## config.mk

```make
export PLATFORM = asap7
export DESIGN_NAME = password_entry
export DESIGN_NICKNAME = d
export VERILOG_FILES = /design/src/rtl/password_entry.sv
export SDC_FILE = /design/constraint.sdc
export NUM_CORES = 1
export LEC_CHECK = 0
export ABC_CLOCK_PERIOD_IN_PS = 300
export BUFFER_PORTS_ARGS = -buffer_cell BUFx2_ASAP7_75t_R
export CAP_MARGIN = 30
export CORE_UTILIZATION = 63
export CORNER = BC
export DETAILED_ROUTE_END_ITERATION = 16
export HOLD_SLACK_MARGIN = 6.0
export PLACE_DENSITY = 0.89
export SETUP_SLACK_MARGIN = 10.0
export SLEW_MARGIN = 20
export SYNTH_ARGS = -nofsm -noshare
export SYNTH_HDL_FRONTEND = slang
export SYNTH_SLANG_ARGS = --single-unit
```

## constraint.sdc

```tcl
# times in ps, capacitances in fF
create_clock -name clk -period 300 [get_ports clk]
set_input_delay 30 -clock clk [delete_from_list [all_inputs] [get_ports clk]]
set_output_delay 30 -clock clk [all_outputs]
set_load 10 [all_outputs]
```

## src/rtl/password_entry.sv

```systemverilog
// -----------------------------------------------------------------------------
// password_entry
//   Keypad password checker. BCD digits are collected into a four-digit buffer.
//   On key_enter the buffer is compared with CODE: a match gives a one-cycle pw
//   pulse, anything else gives a one-cycle pw_bad pulse and bumps the
//   consecutive-failure count. Reaching MAX_FAILS consecutive failures blocks
//   all entry for LOCK_CYCLES cycles. Pending digits are dropped after
//   TIMEOUT_CYCLES cycles without any key strobe.
//
// Ports
//   clk        in   system clock, all state changes on the rising edge
//   rst        in   asynchronous, active-high reset
//   key_valid  in   one-cycle strobe, key_digit is valid
//   key_digit  in   [3:0] BCD digit (10..15 are ignored)
//   key_enter  in   one-cycle strobe, submit the entry
//   key_clear  in   one-cycle strobe, discard pending digits
//   pw         out  one-cycle pulse, correct password
//   pw_bad     out  one-cycle pulse, wrong password
//   lockout    out  high while entry is blocked
//   digit_cnt  out  [2:0] number of buffered digits, 0..4
//   fail_cnt   out  [2:0] consecutive wrong entries
// -----------------------------------------------------------------------------
module password_entry #(
  parameter logic [15:0] CODE           = 16'h1234,
  parameter int          MAX_FAILS      = 3,
  parameter int          LOCK_CYCLES    = 1000,
  parameter int          TIMEOUT_CYCLES = 5000
) (
  input  logic       clk,
  input  logic       rst,
  input  logic       key_valid,
  input  logic [3:0] key_digit,
  input  logic       key_enter,
  input  logic       key_clear,
  output logic       pw,
  output logic       pw_bad,
  output logic       lockout,
  output logic [2:0] digit_cnt,
  output logic [2:0] fail_cnt
);

  // Both counters only ever hold 0..N-1, so $clog2(N) bits are enough.
  localparam int LOCK_W = (LOCK_CYCLES > 1) ? $clog2(LOCK_CYCLES) : 1;
  localparam int TMO_W  = (TIMEOUT_CYCLES > 1) ? $clog2(TIMEOUT_CYCLES) : 1;

  localparam logic [LOCK_W-1:0] LOCK_LOAD = LOCK_W'(LOCK_CYCLES - 1);
  localparam logic [TMO_W-1:0]  TMO_LAST  = TMO_W'(TIMEOUT_CYCLES - 1);
  localparam logic [2:0]        MAX_F     = 3'(MAX_FAILS);

  typedef enum logic [1:0] {
    IDLE    = 2'd0,
    COLLECT = 2'd1,
    LOCK    = 2'd2
  } state_t;

  state_t             state_q, state_d;
  logic [15:0]        buf_q,   buf_d;
  logic [2:0]         cnt_q,   cnt_d;
  logic [2:0]         fail_q,  fail_d;
  logic [LOCK_W-1:0]  lock_q,  lock_d;
  logic [TMO_W-1:0]   tmo_q,   tmo_d;
  logic               pw_q,    pw_d;
  logic               bad_q,   bad_d;
  logic [2:0]         fail_inc;

  assign fail_inc = fail_q + 3'd1;

  always_comb begin
    state_d = state_q;
    buf_d   = buf_q;
    cnt_d   = cnt_q;
    fail_d  = fail_q;
    lock_d  = lock_q;
    tmo_d   = tmo_q;
    pw_d    = 1'b0;
    bad_d   = 1'b0;

    case (state_q)
      LOCK: begin
        // Strobes are ignored; lock_q counts down from LOCK_CYCLES-1 so the
        // state stays in LOCK for exactly LOCK_CYCLES cycles.
        if (lock_q == '0) begin
          state_d = IDLE;
          fail_d  = 3'd0;
        end else begin
          lock_d = lock_q - 1'b1;
        end
      end

      default: begin
        if (key_clear) begin
          buf_d   = 16'h0000;
          cnt_d   = 3'd0;
          tmo_d   = '0;
          state_d = IDLE;
        end else if (key_enter) begin
          buf_d = 16'h0000;
          cnt_d = 3'd0;
          tmo_d = '0;
          if (cnt_q == 3'd4 && buf_q == CODE) begin
            pw_d    = 1'b1;
            fail_d  = 3'd0;
            state_d = IDLE;
          end else begin
            bad_d  = 1'b1;
            fail_d = fail_inc;
            if (fail_inc == MAX_F) begin
              state_d = LOCK;
              lock_d  = LOCK_LOAD;
            end else begin
              state_d = IDLE;
            end
          end
        end else if (key_valid) begin
          // Any key_valid strobe counts as activity, even an ignored digit.
          tmo_d = '0;
          if (key_digit <= 4'd9 && cnt_q < 3'd4) begin
            buf_d   = {buf_q[11:0], key_digit};
            cnt_d   = cnt_q + 3'd1;
            state_d = COLLECT;
          end
        end else if (state_q == COLLECT) begin
          if (tmo_q == TMO_LAST) begin
            buf_d   = 16'h0000;
            cnt_d   = 3'd0;
            tmo_d   = '0;
            state_d = IDLE;
          end else begin
            tmo_d = tmo_q + 1'b1;
          end
        end
      end
    endcase
  end

  always_ff @(posedge clk or posedge rst) begin
    if (rst) begin
      state_q <= IDLE;
      buf_q   <= 16'h0000;
      cnt_q   <= 3'd0;
      fail_q  <= 3'd0;
      lock_q  <= '0;
      tmo_q   <= '0;
      pw_q    <= 1'b0;
      bad_q   <= 1'b0;
    end else begin
      state_q <= state_d;
      buf_q   <= buf_d;
      cnt_q   <= cnt_d;
      fail_q  <= fail_d;
      lock_q  <= lock_d;
      tmo_q   <= tmo_d;
      pw_q    <= pw_d;
      bad_q   <= bad_d;
    end
  end

  assign pw        = pw_q;
  assign pw_bad    = bad_q;
  assign lockout   = (state_q == LOCK);
  assign digit_cnt = cnt_q;
  assign fail_cnt  = fail_q;

endmodule

```

# Word-level counts from Yosys, hierarchy flattened

Cells that the tools add are included.

Register bits after elaboration: 49
Output and inout bits: 9
Word-level logic and storage cells: 87

Add/sub/neg operators: 4
Magnitude comparators: 2
Eq/ne operators: 12
Muxes and demuxes: 46
Bitwise gates (word level): 1
Reduce and logical (&&, ||, !) cells: 14

Operators with widths:

| cell                  | number |
|---|---|
| $mux 16               | 6 |
| $mux 13               | 5 |
| $mux 10               | 6 |
| $mux 3                | 11 |
| $mux 2                | 10 |
| $eq 16x13->1 const B  | 1 |
| $add 13x1->13 const B | 1 |
| $eq 13x13->1 const B  | 1 |
| $logic_not 10->1      | 1 |
| $reduce_bool 5->1     | 2 |
| $sub 10x1->10 const B | 1 |
| $mux 1                | 8 |
| $reduce_and 4->1      | 2 |
| $reduce_bool 4->1     | 2 |
| $add 3x1->3 const B   | 2 |
| $ne 5x1->1 const B    | 1 |
| $reduce_and 5->1      | 1 |
| $le 4x4->1 const B    | 1 |
| $ne 2x1->1 const B    | 2 |
| $ne 2x2->1 const B    | 2 |
| $ne 4x1->1 const B    | 1 |
| $reduce_bool 2->1     | 2 |
| $eq 3x2->1 const B    | 1 |
| $eq 3x3->1 const B    | 1 |
| other kinds (7)       | 8 |

# Logic depth before layout (Yosys ltp)

Depth in word-level cells: 7
Mapped depth: 8
Gate-level depth less buffers: 6

# Worst setup path before layout

Ideal clock, no wire load.

Kind: register to register
From: register cnt_q[2] (netlist: digit_cnt[2])
To: register lock_q[4]
Library setup time: 14.9 ps
Arrival: 188.3 ps
Data required time: 285.1 ps
Setup slack: 96.8 ps
Stages on the path, launching flop included: 7
Path buffers: 1
Clock period less this slack: 203.2 ps
Cells stage by stage: DFFASRHQNx1 INVx1 AND4x1 AND3x1 AO21x2 BUFx6f AO32x1

Word-level cells in the longest chain between the ends: 4

Ends and longest elaborated chain:

| element                           | line | RTL |
|---|---|---|
| from (decl)                       | 58   | `logic [2:0] cnt_q, cnt_d;` |
| from (signal assigned)            | 149  | `cnt_q <= cnt_d;` |
| $eq 3x3->1                        | 100  | `if (cnt_q == 3'd4 && buf_q == CODE) begin` |
| $logic_and 1x1->1                 | 100  |  |
| $ne 2x2->1 (no source line)       | n/a  |  |
| $reduce_and 5->1 (no source line) | n/a  |  |
| to (signal assigned)              | 151  | `lock_q <= lock_d;` |
| to (decl)                         | 60   | `logic [LOCK_W-1:0] lock_q, lock_d;` |

Every way passes these cells.
A chain may end at the register's enable or synchronous reset.

# Final worst setup path

From: register state_q[1]
To: output lockout

Word-level cells in the longest chain between the ends: 1

Ends and longest elaborated chain:

| element                | line | RTL |
|---|---|---|
| from (decl)            | 56   | `state_t state_q, state_d;` |
| from (signal assigned) | 147  | `state_q <= state_d;` |
| $eq 2x2->1             | 160  | `assign lockout = (state_q == LOCK);` |
| to (decl)              | 37   | `output logic lockout,` |

Every way passes these cells.

==> impl_results.md <==
* Most frequent cells in the layout: DFFASRHQNx1 (49), TIEHIx1 (49), BUFx2 (27), INVx1 (26)
* Clock-pin transition on the worst setup and hold timing paths at 30 ps
* LEAKAGE at 18.9 nW
* Mapped Cells at 238
* GPL Wtd Cong at 0.550
* R2R Setup Slk at 69 ps
* M3 routed WL at 328 um
* Relative slew slack at 65.2%
* Initial Util at 65.0%
* Dpl cells at 353
* Fillers at 289
* Worst Path Buf+Inv at 3
* Crit path max-delay family: buffers and inverters
* Register area share after synthesis at 49.3%
* CTS root buf: BUFx2
* Worst Reg-to-Reg Cells at 4
* CP Class: flip-flop to output pin
* Placed Area at 41.6 um2
* DRT antenna net count at 0
* Crit-path max FO at 12
* Ant diodes at 0
* Pin count of the biggest net entering global routing at 50
* Nets at 317
* Worst-margin pin slew at 111 ps
* Area Growth Syn to Fin at 13.6%
* Die area at 94.8 um2
* Critical Path RT at 270 ps
* Register area at 18.6 um2
* Die height at 9.74 um
* Worst skew pair latency at 42 ps
* PnR Total Power at 487 uW
* Share of cells above drive strength 1 at 21.7%
* M4 WL at 57 um
* Worst Setup End Kind: output pin
* Synth Register Bits at 49
* Post-route minimum period at 251 ps
* Slowest-stage cell, CP: DFFASRHQNx1
* CP dominant cell by count: INVx1
* RSZ-0062 raised after global routing: no
* H-tree lvl count at 2
* Final Cycle Share at 83.6%
* First-pass GRT wire length at 1040 um
* CTS tree: built
* Synthesized cell area at 37.7 um2
* Worst IR drop on VDD at 0.00353 V
* 1st-iter DRT viols at 69
* TritonRoute pass-1 iters at 4
* Gr usage total at 8.17%
* Post-CTS Setup Bufs at 0
* Hold Buf Count CTS at 4
* Setup Skew at 4.61 ps
* Synth async-reset ratio at 100%
* Wirelength per Cell at 1.72 um
* Yosys cell types at 33
* Mapped Avg Cell Area at 0.158 um2
* Hold Path End: buf_q[0]$_DFFE_PP0P_
* CP Launch Type: flip-flop
* DRC at 0
* Final max-slew violation count at 0
* Post-CTS sizing at 0
* Critical Path, Cell by Cell: INVx1, NAND2x1, INVx1, BUFx2
* Buffers on Ports at 17
* Hold Path Origin: key_digit[0]
* Main flop type after synthesis: DFFASRHQNx1
* PD cells at 11400 mW/mm2
* Top layer in use: M5
* CTS Buf Count at 5
* Status: completed
* Fin cells at 365
* Max cap viols at 0
* Vias in the first global route at 2293
* Max stage delay on crit path at 50 ps
* Die width at 9.74 um
* F_max at 3.99 GHz
* Hold Crit Class: input port to flip-flop
* Reg-to-reg endpoint: buf_q[6]$_DFFE_PP0P_
* RR Startpoint: state_q[0]$_DFFE_PP0P_
* Final design utilization at 73.9%
* Post-Route WL at 628 um
* Core area at 58.0 um2
* Post-DP HPWL at 450 um
* Yosys warnings at 1
* Worst Path Arrival at 221 ps
* IO Count at 18
* Clock sink count at 49
* DR vias at 2530
* Gr ovfl total at 0
* M2 WL at 224 um
* Vias per cell at 6.93
* Final-report hold violation count at 0
* Post-route cell area at 42.8 um2
* Setup TNS Final at 0 ps
* Deepest clock path buffer count at 2
* Area of the multi-input gates at 16.6 um2
* Endpoints failing setup at 0
* Hold Path Depth at 4
* Row cnt at 28
-- cell usage after synthesis (2+ instances only) --
master       count  area, um2
AND2x2           9      0.787
AOI21x1          2      0.233
NAND2x1         13       1.14
OR3x1           16       1.40
AND3x1          15       1.31
AOI22x1          5      0.729
AND5x1           4      0.467
BUFx3            3      0.262
INVx1           26       1.14
AO21x2           2      0.204
BUFx6f           3      0.437
OR4x1            6      0.612
DFFASRHQNx1     49       18.6
INVx2            2      0.117
OA211x2          2      0.233
NOR2x1           8      0.700
OAI22x1         16       2.33
OR2x2            2      0.175
AO21x1           7      0.612
XNOR2x2          2      0.321
AO32x1           4      0.467
AND4x2           3      0.350
AND4x1           9      0.919
BUFx12f          2      0.525
OA21x2           3      0.306
MAJx2            2      0.262
OAI21x1         11       1.28
XOR2x2           7       1.12
-- worst max path at each step --
stage	start	endpoint	slack [ps]	cells past startpoint
finish	state_q[1]$_DFFE_PP0P_	lockout	49	4
global route	state_q[1]$_DFFE_PP0P_	lockout	40	4
CTS	state_q[0]$_DFFE_PP0P_	lockout	49	3
detailed placement	state_q[0]$_DFFE_PP0P_	buf_q[7]$_DFFE_PP0P_	76	4
global placement	state_q[0]$_DFFE_PP0P_	buf_q[7]$_DFFE_PP0P_	78	4
floorplan	digit_cnt[2]$_DFFE_PP0P_	lock_q[4]$_DFFE_PP0P_	97	6
-- per-stage QoR --
| stage | setup WS (ps) | hold WS [ps] |
|---|---|---|
| 6_report | 49.2 | 8.94 |
| 5_1_grt | 40.4 | 6.75 |
| 4_1_cts | 48.8 | 7.64 |
| 3_5_place_dp | 75.6 | 38.7 |
| 3_3_place_gp | 78.0 | 38.4 |
| 2_1_floorplan | 96.8 | 30.7 |
-- report_power, final --
group | total (mW) | leakage, nW | switching, mW | internal, mW
sequential | 0.210 | 5.20 | 0.0276 | 0.182
combinational | 0.128 | 13.0 | 0.0827 | 0.0450
clock | 0.149 | 0.718 | 0.0769 | 0.0723
total | 0.487 | 18.9 | 0.187 | 0.299
-- sequential cells by signal, indices dropped and copies added (netlist names) --
signal / count
digit_cnt: 3
tmo_q: 13
state_q: 2
buf_q: 16
lock_q: 10
pw: 1
fail_cnt: 3
pw_bad: 1
-- layer usage --
metal  vias to the layer above  global-route usage, %
M5                           0                   2.46
M1                         937                      -
M6                           0                      0
M3                         152                   16.7
M2                        1422                   18.7
M4                          19                   1.94
M7                           -                      0
-- final cells by class --
cell class	instances	area share, %
flip-flops and latches	49	43.4
clock buffers	8	2.11
tie cells	49	5.01
repair buffers	23	3.98
multi-input cells	152	38.8
inverters	28	2.93
well taps	56	3.81
-- worst reg2reg max path: cells and delay by family, from the launching register on --
kind | cells | stage delay, ps
flip-flops | 1 | 62
AND/OR/NAND/NOR | 1 | 62
buffers and inverters | 1 | 40
adder cells (fa/ha/maj) | 1 | 39
AO/OA/AOI/OAI | 1 | 13
-- kinds of logic after synthesis --
logic type | share of synthesized area (%)
AOI/OAI and AO/OA | 17.6
xor gates and xnor gates | 3.83
adders and majority gates | 0.696
buffers and inverters | 6.57
DFF | 49.3
other | 0.116
and+or+nand+nor | 22.0
Note: power is estimated with default switching activity, not from simulation.
